Note: the PDK is modified. The flow below ran on ASAP7 with modified .lib files, in which the cells' delays, pin capacitances and power were randomly rescaled. The results are therefore not those of the original ASAP7. The other PDK files (.lef, .gds, wire RC) are unchanged.

$ cat src/rtl/pdm_clk_ctrl_pkg.sv
`default_nettype none
// ============================================================================
// Module      : pdm_pkg
// Description : Shared types and helpers for the PDM microphone blocks.
//               - pdm_clk_state_t : clock controller state encoding
//               - pdm_clamp_half  : saturate a requested half-period into
//                                   the legal [lo, hi] window
// Revision    : 1.0 - initial release
// ============================================================================
package pdm_pkg;

    typedef enum logic [1:0] {
        IDLE     = 2'd0,
        RUN      = 2'd1,
        STOPPING = 2'd2
    } pdm_clk_state_t;

    // Saturating clamp. Kept 32-bit so every PDM block can share it
    // regardless of its own divider width.
    function automatic int unsigned pdm_clamp_half(
        input int unsigned value,
        input int unsigned lo,
        input int unsigned hi
    );
        int unsigned result;
        result = value;
        if (value < lo) begin
            result = lo;
        end else if (value > hi) begin
            result = hi;
        end
        return result;
    endfunction

endpackage : pdm_pkg
`default_nettype wire

$ cat src/rtl/pdm_clk_ctrl_if.sv
`default_nettype none
// ============================================================================
// Module      : pdm_clk_ctrl_if
// Description : Control / status bundle of the PDM clock controller.
//               master : the capture logic driving en / div_in / div_load
//               slave  : the clock controller producing M_CLK and strobes
//               Signals: en, div_in[DIV_W], div_load (control)
//                        M_CLK, m_clk_rising, m_clk_falling, sample_ch0,
//                        sample_ch1, running, div_pending (status)
// Revision    : 1.0 - initial release
// ============================================================================
interface pdm_clk_ctrl_if #(
    parameter int DIV_W = 8
) ();

    logic             en;
    logic [DIV_W-1:0] div_in;
    logic             div_load;
    logic             M_CLK;
    logic             m_clk_rising;
    logic             m_clk_falling;
    logic             sample_ch0;
    logic             sample_ch1;
    logic             running;
    logic             div_pending;

    modport master (
        output en, div_in, div_load,
        input  M_CLK, m_clk_rising, m_clk_falling,
        input  sample_ch0, sample_ch1, running, div_pending
    );

    modport slave (
        input  en, div_in, div_load,
        output M_CLK, m_clk_rising, m_clk_falling,
        output sample_ch0, sample_ch1, running, div_pending
    );

endinterface : pdm_clk_ctrl_if
`default_nettype wire

$ cat src/rtl/pdm_clk_ctrl.sv
`default_nettype none
// ============================================================================
// Module      : pdm_clk_ctrl
// Description : Programmable PDM microphone clock generator. Divides clk into
//               M_CLK with a runtime-programmable half-period that is only
//               switched at period starts, starts and stops without runt
//               pulses, and emits edge strobes plus delayed ch0/ch1 sample
//               strobes. All outputs are registered.
// Ports       : clk  - system clock
//               rst  - synchronous active-high reset
//               bus  - pdm_clk_ctrl_if.slave (en, div_in, div_load in;
//                      M_CLK, edge/sample strobes, running, div_pending out)
// Revision    : 1.0 - initial release
// ============================================================================
module pdm_clk_ctrl #(
    parameter int INPUT_FREQ   = 100_000_000,
    parameter int MAX_HALF     = 128,
    parameter int DEFAULT_HALF = 20,
    parameter int SAMPLE_DELAY = 2,
    parameter int DIV_W        = $clog2(MAX_HALF + 1)
) (
    input  wire logic           clk,
    input  wire logic           rst,
    pdm_clk_ctrl_if.slave       bus
);

    import pdm_pkg::*;

    // Static parameter sanity: the sample strobe must land inside a phase.
    if (SAMPLE_DELAY >= DEFAULT_HALF || DEFAULT_HALF > MAX_HALF ||
        INPUT_FREQ <= 0) begin : g_param_check
        $error("pdm_clk_ctrl: inconsistent parameter set");
    end

    localparam logic [DIV_W-1:0] c_DEFAULT_HALF = DIV_W'(DEFAULT_HALF);
    localparam logic [DIV_W-1:0] c_SAMPLE_DELAY = DIV_W'(SAMPLE_DELAY);

    pdm_clk_state_t   state_q, state_d;
    logic [DIV_W-1:0] cnt_q, cnt_d;
    logic [DIV_W-1:0] half_act_q, half_act_d;
    logic [DIV_W-1:0] half_pend_q, half_pend_d;
    logic             pend_q, pend_d;
    logic             mclk_q, mclk_d;
    logic             rise_q, rise_d;
    logic             fall_q, fall_d;
    logic             s0_q, s0_d;
    logic             s1_q, s1_d;
    logic             running_q, running_d;

    logic [DIV_W-1:0] w_clamped;
    logic [DIV_W-1:0] w_last;
    logic             w_active_d;

    // Minimum half is SAMPLE_DELAY+1 so every phase reaches its sample point.
    assign w_clamped = DIV_W'(pdm_clamp_half(32'(bus.div_in),
                                             SAMPLE_DELAY + 1, MAX_HALF));
    assign w_last    = half_act_q - DIV_W'(1);

    always_comb begin
        state_d     = state_q;
        cnt_d       = cnt_q;
        mclk_d      = mclk_q;
        half_act_d  = half_act_q;
        half_pend_d = half_pend_q;
        pend_d      = pend_q;
        rise_d      = 1'b0;
        fall_d      = 1'b0;

        case (state_q)
            IDLE: begin
                cnt_d  = '0;
                mclk_d = 1'b0;
                if (bus.en) begin
                    state_d = RUN;
                    mclk_d  = 1'b1;
                    rise_d  = 1'b1;
                end
            end
            RUN, STOPPING: begin
                // en is re-sampled every cycle; STOPPING only matters at the
                // end of the low phase, where it suppresses the next rise.
                state_d = bus.en ? RUN : STOPPING;
                if (cnt_q == w_last) begin
                    cnt_d = '0;
                    if (mclk_q) begin
                        mclk_d = 1'b0;
                        fall_d = 1'b1;
                    end else if (bus.en) begin
                        mclk_d = 1'b1;
                        rise_d = 1'b1;
                    end else begin
                        state_d = IDLE;
                        mclk_d  = 1'b0;
                    end
                end else begin
                    cnt_d = cnt_q + DIV_W'(1);
                end
            end
            default: begin
                state_d = IDLE;
                cnt_d   = '0;
                mclk_d  = 1'b0;
            end
        endcase

        // A period start consumes the value that was already pending; a load
        // arriving on that same cycle overrides afterwards and stays pending.
        if (rise_d && pend_q) begin
            half_act_d = half_pend_q;
            pend_d     = 1'b0;
        end
        if (bus.div_load) begin
            half_pend_d = w_clamped;
            pend_d      = 1'b1;
        end

        w_active_d = (state_d != IDLE);
        running_d  = w_active_d;
        s0_d       = w_active_d &&  mclk_d && (cnt_d == c_SAMPLE_DELAY);
        s1_d       = w_active_d && !mclk_d && (cnt_d == c_SAMPLE_DELAY);
    end

    always_ff @(posedge clk) begin
        if (rst) begin
            state_q     <= IDLE;
            cnt_q       <= '0;
            half_act_q  <= c_DEFAULT_HALF;
            half_pend_q <= c_DEFAULT_HALF;
            pend_q      <= 1'b0;
            mclk_q      <= 1'b0;
            rise_q      <= 1'b0;
            fall_q      <= 1'b0;
            s0_q        <= 1'b0;
            s1_q        <= 1'b0;
            running_q   <= 1'b0;
        end else begin
            state_q     <= state_d;
            cnt_q       <= cnt_d;
            half_act_q  <= half_act_d;
            half_pend_q <= half_pend_d;
            pend_q      <= pend_d;
            mclk_q      <= mclk_d;
            rise_q      <= rise_d;
            fall_q      <= fall_d;
            s0_q        <= s0_d;
            s1_q        <= s1_d;
            running_q   <= running_d;
        end
    end

    assign bus.M_CLK         = mclk_q;
    assign bus.m_clk_rising  = rise_q;
    assign bus.m_clk_falling = fall_q;
    assign bus.sample_ch0    = s0_q;
    assign bus.sample_ch1    = s1_q;
    assign bus.running       = running_q;
    assign bus.div_pending   = pend_q;

endmodule : pdm_clk_ctrl
`default_nettype wire
$ cat src/flat_wrapper.sv
// flat-port wrapper written by rule: the top's interface ports become plain ports
module pdm_clk_ctrl_flat import pdm_pkg::*;
#(
    parameter int INPUT_FREQ   = 100_000_000,
    parameter int MAX_HALF     = 128,
    parameter int DEFAULT_HALF = 20,
    parameter int SAMPLE_DELAY = 2,
    parameter int DIV_W        = $clog2(MAX_HALF + 1)
)
  (clk, rst, bus_en, bus_div_in, bus_div_load, bus_M_CLK, bus_m_clk_rising, bus_m_clk_falling, bus_sample_ch0, bus_sample_ch1, bus_running, bus_div_pending);
  pdm_clk_ctrl_if #(.DIV_W(DIV_W)) bus_i ();
  input  wire logic clk;
  input  wire logic rst;
  input wire logic [$bits(bus_i.en)-1:0] bus_en;
  input wire logic [$bits(bus_i.div_in)-1:0] bus_div_in;
  input wire logic [$bits(bus_i.div_load)-1:0] bus_div_load;
  output wire logic [$bits(bus_i.M_CLK)-1:0] bus_M_CLK;
  output wire logic [$bits(bus_i.m_clk_rising)-1:0] bus_m_clk_rising;
  output wire logic [$bits(bus_i.m_clk_falling)-1:0] bus_m_clk_falling;
  output wire logic [$bits(bus_i.sample_ch0)-1:0] bus_sample_ch0;
  output wire logic [$bits(bus_i.sample_ch1)-1:0] bus_sample_ch1;
  output wire logic [$bits(bus_i.running)-1:0] bus_running;
  output wire logic [$bits(bus_i.div_pending)-1:0] bus_div_pending;
  assign bus_i.en = bus_en;
  assign bus_i.div_in = bus_div_in;
  assign bus_i.div_load = bus_div_load;
  assign bus_M_CLK = bus_i.M_CLK;
  assign bus_m_clk_rising = bus_i.m_clk_rising;
  assign bus_m_clk_falling = bus_i.m_clk_falling;
  assign bus_sample_ch0 = bus_i.sample_ch0;
  assign bus_sample_ch1 = bus_i.sample_ch1;
  assign bus_running = bus_i.running;
  assign bus_div_pending = bus_i.div_pending;
  pdm_clk_ctrl #(.INPUT_FREQ(INPUT_FREQ), .MAX_HALF(MAX_HALF), .DEFAULT_HALF(DEFAULT_HALF), .SAMPLE_DELAY(SAMPLE_DELAY), .DIV_W(DIV_W)) u_core (.clk(clk), .rst(rst), .bus(bus_i));
endmodule
$ cat config.mk
export PLATFORM = asap7
export DESIGN_NAME = pdm_clk_ctrl_flat
export DESIGN_NICKNAME = d
export VERILOG_FILES = /design/src/rtl/pdm_clk_ctrl_pkg.sv /design/src/rtl/pdm_clk_ctrl_if.sv /design/src/rtl/pdm_clk_ctrl.sv /design/src/flat_wrapper.sv
export SDC_FILE = /design/constraint.sdc
export NUM_CORES = 1
export LEC_CHECK = 0
export BUFFER_PORTS_ARGS = -buffer_cell BUFx2_ASAP7_75t_R
export CAP_MARGIN = 10
export CORE_MARGIN = 1
export CORE_UTILIZATION = 55
export CORNER = TC
export CTS_BUF_LIST = BUFx16f_ASAP7_75t_R
export DETAILED_ROUTE_END_ITERATION = 6
export GPL_TIMING_DRIVEN = 0
export HOLD_SLACK_MARGIN = 3.0
export MAX_ROUTING_LAYER = M5
export PLACE_DENSITY = 0.85
export SYNTH_ARGS = -nofsm -noshare
export SYNTH_HDL_FRONTEND = slang
export SYNTH_SLANG_ARGS = --single-unit
export TC_NLDM_LIB_FILES = /design/modified/asap7sc7p5t_AO_RVT_TT_nldm_211120.lib /design/modified/asap7sc7p5t_INVBUF_RVT_TT_nldm_220122.lib /design/modified/asap7sc7p5t_OA_RVT_TT_nldm_211120.lib /design/modified/asap7sc7p5t_SIMPLE_RVT_TT_nldm_211120.lib /design/modified/asap7sc7p5t_SEQ_RVT_TT_nldm_220123.lib
export TNS_END_PERCENT = 30
$ cat constraint.sdc
# times in ps, capacitances in fF
create_clock -name clk -period 970 [get_ports clk]
set_clock_uncertainty 20 [all_clocks]
set_input_delay 194 -clock clk [delete_from_list [all_inputs] [get_ports clk]]
set_output_delay 194 -clock clk [all_outputs]
set_load 0.5 [all_outputs]
$ cat asap7_excerpts/config.mk
# Some lines of asap7/config.mk
# The design's config.mk overrides what is set with ?=.
export DONT_USE_CELLS          = *x1p*_ASAP7* *xp*_ASAP7*
export DONT_USE_CELLS          += SDF* ICG*
export IO_PLACER_H             ?= M4
export IO_PLACER_V             ?= M5
export PLACE_DENSITY ?= 0.60
export MIN_ROUTING_LAYER       ?= M2
export MIN_CLK_ROUTING_LAYER   ?= M4
export MAX_ROUTING_LAYER       ?= M7
$ cat asap7_excerpts/tech.lef
# Some lines of asap7/lef/asap7_tech_1x_201209.lef
LAYER M1
  TYPE ROUTING ;
  DIRECTION VERTICAL ;
  PITCH 0.036 ;
  WIDTH 0.018 ;
END M1
LAYER M2
  TYPE ROUTING ;
  DIRECTION HORIZONTAL ;
  WIDTH 0.018 ;
  PITCH 0.045 0.036 ;
END M2
LAYER M3
  TYPE ROUTING ;
  DIRECTION VERTICAL ;
  PITCH 0.036 ;
  WIDTH 0.018 ;
END M3
LAYER M4
  TYPE ROUTING ;
  DIRECTION HORIZONTAL ;
  PITCH 0.048 ;
  WIDTH 0.024 ;
END M4
LAYER M5
  TYPE ROUTING ;
  DIRECTION VERTICAL ;
  PITCH 0.048 ;
  WIDTH 0.024 ;
END M5
LAYER M6
  TYPE ROUTING ;
  DIRECTION HORIZONTAL ;
  PITCH 0.064 ;
  WIDTH 0.032 ;
END M6
LAYER M7
  TYPE ROUTING ;
  DIRECTION VERTICAL ;
  PITCH 0.064 ;
  WIDTH 0.032 ;
  TYPE ROUTING ;
  DIRECTION VERTICAL ;
END M7
# Some lines of asap7/lef/asap7sc7p5t_28_R_1x_220121a.lef
SITE asap7sc7p5t
  CLASS CORE ;
  SIZE 0.054 BY 0.270 ;
END asap7sc7p5t
$ cat asap7_excerpts/setRC.tcl
# Some lines of asap7/setRC.tcl
# kohm/um and fF/um, for estimates until the routed wires are extracted.
set_layer_rc -layer M2 -resistance 4.62311E-02 -capacitance 1.84542E-01
set_layer_rc -layer M3 -resistance 3.63251E-02 -capacitance 1.53955E-01
set_layer_rc -layer M4 -resistance 2.03083E-02 -capacitance 1.89434E-01
set_layer_rc -layer M5 -resistance 1.93005E-02 -capacitance 1.71593E-01
set_layer_rc -layer M6 -resistance 1.18619E-02 -capacitance 1.76146E-01
set_layer_rc -layer M7 -resistance 1.25311E-02 -capacitance 1.47030E-01
set_wire_rc -signal -resistance 3.23151E-02 -capacitance 1.73323E-01
set_wire_rc -clock -resistance 5.13971E-02 -capacitance 1.44549E-01
$ cat asap7_excerpts/modified/cells.lib
/* Modified .lib (not the original ASAP7 values) */
/* An excerpt, not the whole library; the values are the modified ones that the flow read. Cells:
   for some kinds of gate, the type with the most total area after synthesis. Some cells of the
   worst setup path after layout are included. Some of that path's arcs have their delay table, with
   only the index points near the path's slews and loads. The other tables are samples, cut to their
   first index points. Units and nominal conditions, the same in each file, are given once.
   Everything else is left out. */
/* /design/modified/asap7sc7p5t_AO_RVT_TT_nldm_211120.lib (modified) */
library (asap7sc7p5t_AO_RVT_TT_nldm_211120) {
  delay_model : table_lookup;
  capacitive_load_unit (1,ff);
  leakage_power_unit : "1pW";
  time_unit : "1ps";
  voltage_unit : "1V";
  input_threshold_pct_fall : 50;
  input_threshold_pct_rise : 50;
  nom_voltage : 0.7;
  output_threshold_pct_fall : 50;
  output_threshold_pct_rise : 50;
  slew_lower_threshold_pct_fall : 10;
  slew_lower_threshold_pct_rise : 10;
  slew_upper_threshold_pct_fall : 90;
  slew_upper_threshold_pct_rise : 90;
  lu_table_template (delay_template_7x7_x1) {
    variable_1 : input_net_transition;
    variable_2 : total_output_net_capacitance;
  }
  power_lut_template (power_template_7x7_x1) {
    variable_1 : input_transition_time;
    variable_2 : total_output_net_capacitance;
  }
  cell (AO221x1_ASAP7_75t_R) {
    area : 0.1458;
    leakage_power () {
      value : 175.266;
    }
    pin (Y) {
      direction : output;
      function : "(A1 * A2) + (B1 * B2) + (C)";
      timing () {
        related_pin : "A1";
        timing_sense : positive_unate;
        timing_type : combinational;
        cell_rise (delay_template_7x7_x1) {
          index_1 ("5, 10");
          index_2 ("0.72, 1.44");
          values ( \
            "27.6182, 31.7227", \
            "29.1723, 33.2731" \
          );
        }
      }
      internal_power () {
        related_pin : "C";
        when : "(!A1 * !A2 * !B1 * !B2)";
        rise_power (power_template_7x7_x1) {
          index_1 ("5, 10, 20");
          index_2 ("0.72, 1.44");
          values ( \
            "0.0663463, 0.069014", \
            "0.0647523, 0.0673055", \
            "0.0616517, 0.0634644" \
          );
        }
      }
    }
    pin (A1) {
      direction : input;
      capacitance : 0.509663;
    }
    pin (A2) {
      direction : input;
      capacitance : 0.472614;
    }
    pin (B1) {
      direction : input;
      capacitance : 0.559263;
    }
    pin (B2) {
      direction : input;
      capacitance : 0.52375;
    }
    pin (C) {
      direction : input;
      capacitance : 0.520191;
    }
  }
}
/* /design/modified/asap7sc7p5t_INVBUF_RVT_TT_nldm_220122.lib (modified) */
library (asap7sc7p5t_INVBUF_RVT_TT_nldm_211120) {
  lu_table_template (delay_template_7x7_x1) {
    variable_1 : input_net_transition;
    variable_2 : total_output_net_capacitance;
  }
  cell (BUFx2_ASAP7_75t_R) {
    area : 0.0729;
    leakage_power () {
      value : 222.374;
    }
    pin (Y) {
      direction : output;
      function : "A";
      timing () {
        related_pin : "A";
        timing_sense : positive_unate;
        timing_type : combinational;
        cell_rise (delay_template_7x7_x1) {
          index_1 ("10, 20, 40, 80, 160");
          index_2 ("1.44, 2.88, 5.76, 11.52");
          values ( \
            "29.733, 34.8906, 44.558, 62.6248", \
            "34.8661, 40.0586, 49.5101, 67.5726", \
            "43.3777, 48.7328, 58.283, 76.4227", \
            "54.9115, 60.4262, 70.0456, 88.2828", \
            "70.1005, 76.0976, 85.8744, 104.155" \
          );
        }
      }
    }
    pin (A) {
      direction : input;
      capacitance : 0.427423;
    }
  }
  cell (INVx1_ASAP7_75t_R) {
    area : 0.04374;
    leakage_power () {
      value : 104.364;
    }
    pin (Y) {
      direction : output;
      function : "!A";
      timing () {
        related_pin : "A";
        timing_sense : negative_unate;
        timing_type : combinational;
        cell_rise (delay_template_7x7_x1) {
          index_1 ("40, 80");
          index_2 ("0.72, 1.44");
          values ( \
            "13.4933, 17.8008", \
            "18.1321, 24.186" \
          );
        }
      }
    }
    pin (A) {
      direction : input;
      capacitance : 0.545537;
    }
  }
}
/* /design/modified/asap7sc7p5t_OA_RVT_TT_nldm_211120.lib (modified) */
library (asap7sc7p5t_OA_RVT_TT_nldm_211120) {
  lu_table_template (delay_template_7x7_x1) {
    variable_1 : input_net_transition;
    variable_2 : total_output_net_capacitance;
  }
  power_lut_template (power_template_7x7_x1) {
    variable_1 : input_transition_time;
    variable_2 : total_output_net_capacitance;
  }
  cell (OA211x2_ASAP7_75t_R) {
    area : 0.11664;
    leakage_power () {
      value : 244.007;
    }
    pin (Y) {
      direction : output;
      function : "(A1 * B * C) + (A2 * B * C)";
      timing () {
        related_pin : "A1";
        timing_sense : positive_unate;
        timing_type : combinational;
        cell_rise (delay_template_7x7_x1) {
          index_1 ("5, 10, 20");
          index_2 ("1.44, 2.88");
          values ( \
            "28.1331, 32.6104", \
            "29.64, 34.1228", \
            "32.9498, 37.4165" \
          );
        }
      }
      internal_power () {
        related_pin : "C";
        when : "(!A1 * A2 * B)";
        rise_power (power_template_7x7_x1) {
          index_1 ("5, 10, 20");
          index_2 ("1.44, 2.88");
          values ( \
            "0.193398, 0.199751", \
            "0.191372, 0.197868", \
            "0.18993, 0.195927" \
          );
        }
      }
    }
    pin (A1) {
      direction : input;
      capacitance : 0.434402;
    }
    pin (A2) {
      direction : input;
      capacitance : 0.460048;
    }
    pin (B) {
      direction : input;
      capacitance : 0.350493;
    }
    pin (C) {
      direction : input;
      capacitance : 0.359964;
    }
  }
}
/* /design/modified/asap7sc7p5t_SIMPLE_RVT_TT_nldm_211120.lib (modified) */
library (asap7sc7p5t_SIMPLE_RVT_TT_nldm_211120) {
  lu_table_template (delay_template_7x7_x1) {
    variable_1 : input_net_transition;
    variable_2 : total_output_net_capacitance;
  }
  cell (AND3x1_ASAP7_75t_R) {
    area : 0.08748;
    leakage_power () {
      value : 205.55;
    }
    pin (Y) {
      direction : output;
      function : "(A * B * C)";
      timing () {
        related_pin : "A";
        timing_sense : positive_unate;
        timing_type : combinational;
        cell_rise (delay_template_7x7_x1) {
          index_1 ("5, 10");
          index_2 ("0.72, 1.44");
          values ( \
            "20.808, 24.4013", \
            "22.039, 25.6773" \
          );
        }
      }
    }
    pin (A) {
      direction : input;
      capacitance : 0.607448;
    }
    pin (B) {
      direction : input;
      capacitance : 0.569605;
    }
    pin (C) {
      direction : input;
      capacitance : 0.568859;
    }
  }
  cell (NAND2x1_ASAP7_75t_R) {
    area : 0.08748;
    leakage_power () {
      value : 215.316;
    }
    pin (Y) {
      direction : output;
      function : "(!A) + (!B)";
      timing () {
        related_pin : "A";
        timing_sense : negative_unate;
        timing_type : combinational;
        cell_rise (delay_template_7x7_x1) {
          index_1 ("5, 10");
          index_2 ("0.72, 1.44, 2.88");
          values ( \
            "13.1789, 16.9435, 24.286", \
            "15.3575, 19.2456, 26.5636" \
          );
        }
      }
    }
    pin (A) {
      direction : input;
      capacitance : 0.901067;
    }
    pin (B) {
      direction : input;
      capacitance : 0.901201;
    }
  }
  cell (NOR2x1_ASAP7_75t_R) {
    area : 0.08748;
    leakage_power () {
      value : 191.206;
    }
    pin (Y) {
      direction : output;
      function : "(!A * !B)";
      timing () {
        related_pin : "A";
        timing_sense : negative_unate;
        timing_type : combinational;
        cell_rise (delay_template_7x7_x1) {
          index_1 ("5, 10, 20");
          index_2 ("0.72, 1.44, 2.88");
          values ( \
            "14.0542, 18.3027, 26.6724", \
            "16.3311, 20.6131, 29.0264", \
            "19.9461, 24.711, 33.1693" \
          );
        }
      }
    }
    pin (A) {
      direction : input;
      capacitance : 1.19162;
    }
    pin (B) {
      direction : input;
      capacitance : 1.21044;
    }
  }
  cell (OR3x1_ASAP7_75t_R) {
    area : 0.08748;
    leakage_power () {
      value : 185.719;
    }
    pin (Y) {
      direction : output;
      function : "(A) + (B) + (C)";
      timing () {
        related_pin : "A";
        timing_sense : positive_unate;
        timing_type : combinational;
        cell_rise (delay_template_7x7_x1) {
          index_1 ("5, 10, 20");
          index_2 ("0.72, 1.44, 2.88");
          values ( \
            "17.5622, 21.6018, 29.2785", \
            "19.7741, 23.8061, 31.4949", \
            "23.5691, 27.6108, 35.3082" \
          );
        }
      }
    }
    pin (A) {
      direction : input;
      capacitance : 0.479122;
    }
    pin (B) {
      direction : input;
      capacitance : 0.44798;
    }
    pin (C) {
      direction : input;
      capacitance : 0.448212;
    }
  }
  cell (XNOR2x2_ASAP7_75t_R) {
    area : 0.16038;
    leakage_power () {
      value : 506.189;
    }
    pin (Y) {
      direction : output;
      function : "(A * B) + (!A * !B)";
      timing () {
        related_pin : "A";
        timing_sense : positive_unate;
        timing_type : combinational;
        when : "B";
        cell_rise (delay_template_7x7_x1) {
          index_1 ("5, 10, 20");
          index_2 ("1.44, 2.88, 5.76");
          values ( \
            "31.0583, 36.2998, 45.3012", \
            "32.6959, 37.9367, 46.9399", \
            "35.8844, 41.1079, 50.0775" \
          );
        }
      }
    }
    pin (A) {
      direction : input;
      capacitance : 0.865663;
    }
    pin (B) {
      direction : input;
      capacitance : 0.83691;
    }
  }
}
/* /design/modified/asap7sc7p5t_SEQ_RVT_TT_nldm_220123.lib (modified) */
library (asap7sc7p5t_SEQ_RVT_TT_nldm_220123) {
  lu_table_template (delay_template_7x7) {
    variable_1 : input_net_transition;
    variable_2 : total_output_net_capacitance;
  }
  power_lut_template (passive_power_template_7x1) {
    variable_1 : input_transition_time;
  }
  cell (DFFHQNx1_ASAP7_75t_R) {
    area : 0.2916;
    leakage_power () {
      value : 500.827;
    }
    pin (QN) {
      direction : output;
      function : "IQN";
      timing () {
        related_pin : "CLK";
        timing_sense : non_unate;
        timing_type : rising_edge;
        cell_fall (delay_template_7x7) {
          index_1 ("10, 20");
          index_2 ("0.72, 1.44, 2.88");
          values ( \
            "66.9321, 74.3604, 86.17", \
            "71.5775, 79.0079, 90.8151" \
          );
        }
      }
    }
    pin (CLK) {
      direction : input;
      capacitance : 0.365547;
      internal_power () {
        when : "(!D * !QN)";
        fall_power (passive_power_template_7x1) {
          index_1 ("5, 10");
          values ( \
            "0.56236, 0.558997" \
          );
        }
      }
    }
    pin (D) {
      direction : input;
      capacitance : 0.430293;
    }
    ff (IQN,IQNN) {
      clocked_on : "CLK";
      next_state : "!D";
    }
  }
}
# results with the modified .lib
======== Word level (Yosys, flattened, before mapping) ========
Index checks and enable logic that the tools add are counted.
word-level totals
  bits in registers ....................... 33
  word-level logic and storage cells ...... 51
cells by class
  add/subtract/negate cells ............... 2
  order comparisons ....................... 2
  equality and inequality tests ........... 4
  muxes and demuxes ....................... 19
  bitwise logic cells ..................... 2
  reductions and logical operators ........ 11
operator list
  kind                                                                   number
  8-bit two-way mux                                                      4
  2-bit two-way mux                                                      5
  8-bit by 1-bit adder with 8-bit output, second input constant          1
  8-bit by 2-bit equality test with 1-bit output, second input constant  1
  8-bit equality test                                                    1
  8-bit > comparator, second input constant                              1
  8-bit by 2-bit < comparator with 1-bit output, second input constant   1
  8-bit by 1-bit subtractor with 8-bit output, second input constant     1
  1-bit two-way mux                                                      7
  1-bit logical AND                                                      5
  1-bit one-hot mux with 2 select lines                                  2
  2-bit one-hot mux with 2 select lines                                  1
  2-bit nonzero test                                                     2
  3-bit OR reduction                                                     1
  2-bit by 1-bit equality test with 1-bit output, second input constant  1
  2-bit equality test, second input constant                             1
  2-bit logical NOT                                                      1
  1-bit inverter                                                         2
  2-bit OR reduction                                                     1
  1-bit logical NOT                                                      1

======== Longest topological paths before layout ========
  depth after elaboration ................. 8
  depth in mapped cells ................... 9
  gate-level depth less buffers ........... 6

======== Worst setup path before layout ========
OpenSTA, ideal clock, no wires.
  path kind ............................... in2reg
  start point ............................. input bus_en
  end point ............................... register u_core.half_act_q[5]
  library setup time ...................... 8.7 ps
  data arrival time ....................... 414.1 ps
  required time ........................... 941.3 ps
  setup slack ............................. 527.1 ps
  stages on the path ...................... 7
  cells stage by stage .................... OA21x2 > AND3x1 > OA21x2 > BUFx2 > AOI22x1 > OA211x2 > BUFx2
on the way
  word-level cells in the longest chain between the ends .. 5
RTL lines
  what                                       RTL line                                text
  from (decl)                                flat_wrapper.sv:14                      input wire logic [$bits(bus_i.en)-1:0] bus_en;
  1-bit two-way mux (*)                      pdm_clk_ctrl.sv:73, pdm_clk_ctrl.sv:88
  1-bit two-way mux                          pdm_clk_ctrl.sv:85                      if (mclk_q) begin
  1-bit two-way mux                          pdm_clk_ctrl.sv:83                      if (cnt_q == w_last) begin
  1-bit one-hot mux with 2 select lines (*)  pdm_clk_ctrl.sv:69                      case (state_q)
  1-bit logical AND (*)                      pdm_clk_ctrl.sv:108                     if (rise_d && pend_q) begin
  to (signal assigned)                       pdm_clk_ctrl.sv:127                     half_act_q <= c_DEFAULT_HALF;
  to (signal assigned)                       pdm_clk_ctrl.sv:139                     half_act_q <= half_act_d;
  to (decl)                                  pdm_clk_ctrl.sv:40                      logic [DIV_W-1:0] half_act_q, half_act_d;
Mark *: on every way between the ends. The rest lies on a longest branch, timed or not.
A chain may end at the register's enable or synchronous reset.

======== Final worst setup path ========
  start point ............................. register u_core.pend_q, in the netlist u_core.bus.div_pending
  end point ............................... output bus_div_pending
RTL lines
  what                    RTL line             text
  from (decl)             pdm_clk_ctrl.sv:42   logic pend_q, pend_d;
  from (signal assigned)  pdm_clk_ctrl.sv:141  pend_q <= pend_d;
  to (decl)               flat_wrapper.sv:23   output wire logic [$bits(bus_i.div_pending)-1:0] bus_div_pending;
No word-level cell between the ends.

======== Use of the excerpt's cells after synthesis ========
instances and area
  cell                           number  area (sq um)
  DFFHQNx1                       33      9.623
  AO221x1                        10      1.458
  OA211x2                        12      1.400
  XNOR2x2                        8       1.283
  INVx1                          28      1.225
  NAND2x1                        12      1.050
  AND3x1                         11      0.962
  BUFx2                          12      0.875
  NOR2x1                         8       0.700
  OR3x1                          6       0.525
  types not in the excerpt (20)  58      6.605
  total                          198     25.705

======== Worst setup path after layout, arc by arc ========
Extracted parasitics: loads include the wires, and delays are computed at the effective capacitance, not at the whole load.
start of the path
  path kind ............................... reg2out
  launch clock arrival .................... 61.3 ps
arcs
  cell      arc        edge in and out  wire delay to the input (ps)  input slew (ps)  output load (fF)  arc delay (ps)  output arrival (ps)
  DFFHQNx1  CLK to QN  rise to fall     0.0                           13.7             1.91              79.9            141.2
  INVx1     A to Y     fall to rise     0.1                           41.0             1.36              17.4            158.8
  BUFx2     A to Y     rise to rise     0.1                           19.7             6.98              52.6            211.4
  BUFx2     A to Y     rise to rise     0.3                           55.8             0.65              45.0            256.7
end of the path
  data arrival time ....................... 256.7 ps
  required time ........................... 756.0 ps
  setup slack ............................. 499.3 ps

# results with the modified .lib
==> impl_metrics.toml <==
[run_status]
run_status = "finished clean"

[sta]
post-route-period-util = 0.4853
slew_limit_headroom = 0.6569
maxClockFrequency_mhz = 2124
finalSetupViolations = 0
timing.final.hold_violations = 0
timing_max_transition_violations_final = 0
finalWorstSetupSlack_ps = 499.3
finalCriticalPeriod_ps = 470.7
worst-slew-pin-transition_ps = 109.8
fin_setup_tns_ps = 0
setup_repair_after_global_routing_missed_its_margin = "false"

[global_route]
first_global_vias = 1612
global_route_wire_length_before_repair_um = 673
grt_util_all_layers = 0.08968
grt_start_max_net_pins = 11
grt.overflow.total = 0

[worst_setup_path]
criticalPathCategory = "flip-flop to output pin"
critPathBufInv = 3
timing.critical_path.required_ps = 756
crit_path_end_kind = "output pin"
path_common_cell = "BUFx2"
critical_path.cell_chain = "INVx1, BUFx2, BUFx2"
timing.critical_path.fanout_max = 10
worst_path_largest_cell_delay_ps = 80
arrival_ps = 257
kind_of_cell_adding_the_most_delay_to_the_critical_path = "buffers and inverters"
start_kind = "flip-flop"
cpMaxStageDelayCell = "DFFHQNx1"

[synthesis]
synth_flop_cell = "DFFHQNx1"
synth_async_sr_flop_share = 0
syn_nets = 210
sequential_cell_area_fraction_in_the_yosys_report = 0.3744
yosys_warning_total = 1
synth.distinct_cells = 30
ys_ff_latch = 33
post_synth_main_area_contributors = "DFFHQNx1 37%, AO221x1 5.7%, OA211x2 5.4%"
synth_top_cells_by_count = "33 x DFFHQNx1, 28 x INVx1, 12 x BUFx2, 12 x NAND2x1, 12 x OA211x2"
synth_most_common_cell = "DFFHQNx1"
syn_inst_count = 198
synth_top_cell_area_share = 0.3744
synth.avg_cell_area_um2 = 0.1298
yosysTopAreaCell = "DFFHQNx1"
synth.cell_area_um2 = 25.71

[job]
drv.max_cap_violation_count = 0

[power]
power.combinational.fraction = 0.111
power.switching_uw = 21.42
internal_power_uw = 85.81
pwr_density_cell_nw_per_um2 = 3556
pwr-share-seq = 0.398
switching_portion_of_total_power = 0.1997
worst_ir_drop_vdd_uv = 1066
power.static_leakage_uw = 0.05311
clock_power_share = 0.491

[cts]
cts-resized-gates = 0
root_driver = "BUFx16f"
ctsLongestPathBuffers = 2
cts_hold_buffers = 0
clock_pin_slew_on_the_worst_setup_and_hold_paths_ps = 14
clock_sinks = 33
cts-htree-levels = 2
tritoncts_clock_tree = "done"
post-cts-setup-buffers = 0
clock_insertion_delay_at_the_later_pin_of_the_skew_report_ps = 61
cts_buffers = 5

[die]
ioPinCount = 19
floorplan.die.width_um = 8.836
fp.dieH_um = 8.836
starting_utilization_of_the_core_area = 0.5597
core-area_um2 = 45.93
floorplan.rows = 25
fp.dieArea_um2 = 78.07

[cells_and_area]
layout.nets = 234
instances_no_fill = 273
final_layout_size_suffix_gt1_frac = 0.3767
n_antenna_cell = 0
layout.core_utilization = 0.6568
layout.filler_cells = 238
layout_stage_area_growth_over_the_synthesis_result_pct = 17.35

[placement]
detailedPlacementHpwl_um = 291.1
count_of_buffers_inserted_at_the_top_level_ports = 17
numPlacedInstances = 265
gp_congestion = 0.5768
place_ws_ps = 477.3

[routing]
drt-wirelength-per-cell_um = 1.462
remaining_drc_errors = 0
count_of_routing_violations_after_the_opening_detailed_route_iteration = 99
via_per_inst = 6.212
first_drt_pass_iteration_count = 4
antenna_left = 0
wl_um = 399
route.vias.total = 1696

[hold_path]
min_path_type = "flip-flop to flip-flop"
-- power by group through the flow --
stage | Combinational, µW | Sequential [µW] | Clock [µW]
5_1_grt | 12.4 | 42.8 | 54.6
4_1_cts | 11.8 | 42.7 | 53.0
3_5_place_dp | 11.8 | 43.9 | 0
3_3_place_gp | 11.7 | 43.8 | 0
6_report | 11.9 | 42.7 | 52.7
2_1_floorplan | 9.52 | 43.8 | 0
-- worst register-to-register path, stage by stage (launching register included) --
cell	delay, ps
DFFHQNx1	95
XOR2x2	58
OR4x1	52
OA211x2	45
OR3x1	41
BUFx6f	35
OA211x2	38
OA211x2	41
BUFx6f	28
-- metal layers --
metal  wire length (µm)  track usage  part of all wire
M4                   23      0.01757             0.058
M2                  167       0.1512              0.42
M5                   11      0.02958             0.028
M3                  196       0.1367              0.49
M6                    0            -                 0
M7                    0            -                 0
-- cells in the final DEF, fill, tap and decap left out, types with 2 or more instances in the layout --
cell / Yosys / routed
NOR2x1: 8 / 8
XOR2x2: 4 / 4
BUFx16f: 0 / 5
AO221x1: 10 / 10
AOI21x1: 2 / 2
AND4x1: 4 / 4
BUFx2: 12 / 29
NAND2x1: 12 / 12
NAND3x1: 4 / 4
AND3x1: 11 / 11
INVx1: 28 / 30
BUFx6f: 2 / 2
AO22x1: 3 / 3
OA21x2: 7 / 7
OA211x2: 12 / 12
OR3x1: 6 / 6
AO21x1: 3 / 3
OR2x2: 4 / 4
OAI21x1: 3 / 3
AND2x2: 8 / 8
NOR3x1: 2 / 2
OR4x1: 3 / 3
BUFx3: 3 / 3
DFFHQNx1: 33 / 33
XNOR2x2: 8 / 8
-- area by class of cell --
cell class              instances  area [µm²]  area share
multi-input cells             119       13.37      0.4432
repair buffers                 17       1.239     0.04108
flip-flops and latches         33       9.623      0.3190
clock inverters                 3      0.1604    0.005317
clock buffers                   5       1.604     0.05317
plain buffers                  17       1.429     0.04737
well taps                      50       1.458     0.04833
inverters                      29       1.283     0.04253
-- per-stage QoR --
stage          hold slack [ps]  total power [µW]  area [µm²]
6_report                 63.17             107.3       30.17
5_1_grt                  65.80             109.8       30.17
4_1_cts                  63.72             107.6       30.17
3_5_place_dp             62.43             55.62       28.40
3_3_place_gp             62.74             55.52       28.40
2_1_floorplan            59.02             53.27       25.70
-- flip-flops by register name, summed over array words and instances, names as in the netlist, 2 cells and up --
name and cells:
u_core.cnt_q 8, u_core.half_act_q 8, u_core.half_pend_q 8, u_core.state_q 2
-- final timing paths --
| check | slack (ps) | end | startpoint | depth (start not counted) |
|---|---|---|---|---|
| max | 499 | bus_div_pending | u_core.bus.div_pending | 3 |
| min | 63 | u_core.half_pend_q[7] | u_core.half_pend_q[7] | 1 |
| max reg2reg | 511 | u_core.bus.sample_ch0 | u_core.half_act_q[4] | 8 |
| min reg2reg | 63 | u_core.half_pend_q[7] | u_core.half_pend_q[7] | 1 |
-- kinds of logic after synthesis --
kind of cell / count (synthesis) / synth area share
flops: 33 / 0.3744
xor+xnor: 12 / 0.07487
simple gates: 64 / 0.2411
compound gates: 43 / 0.2042
buf+inv: 46 / 0.1055
No activity file was read; power rests on OpenSTA's default activity.
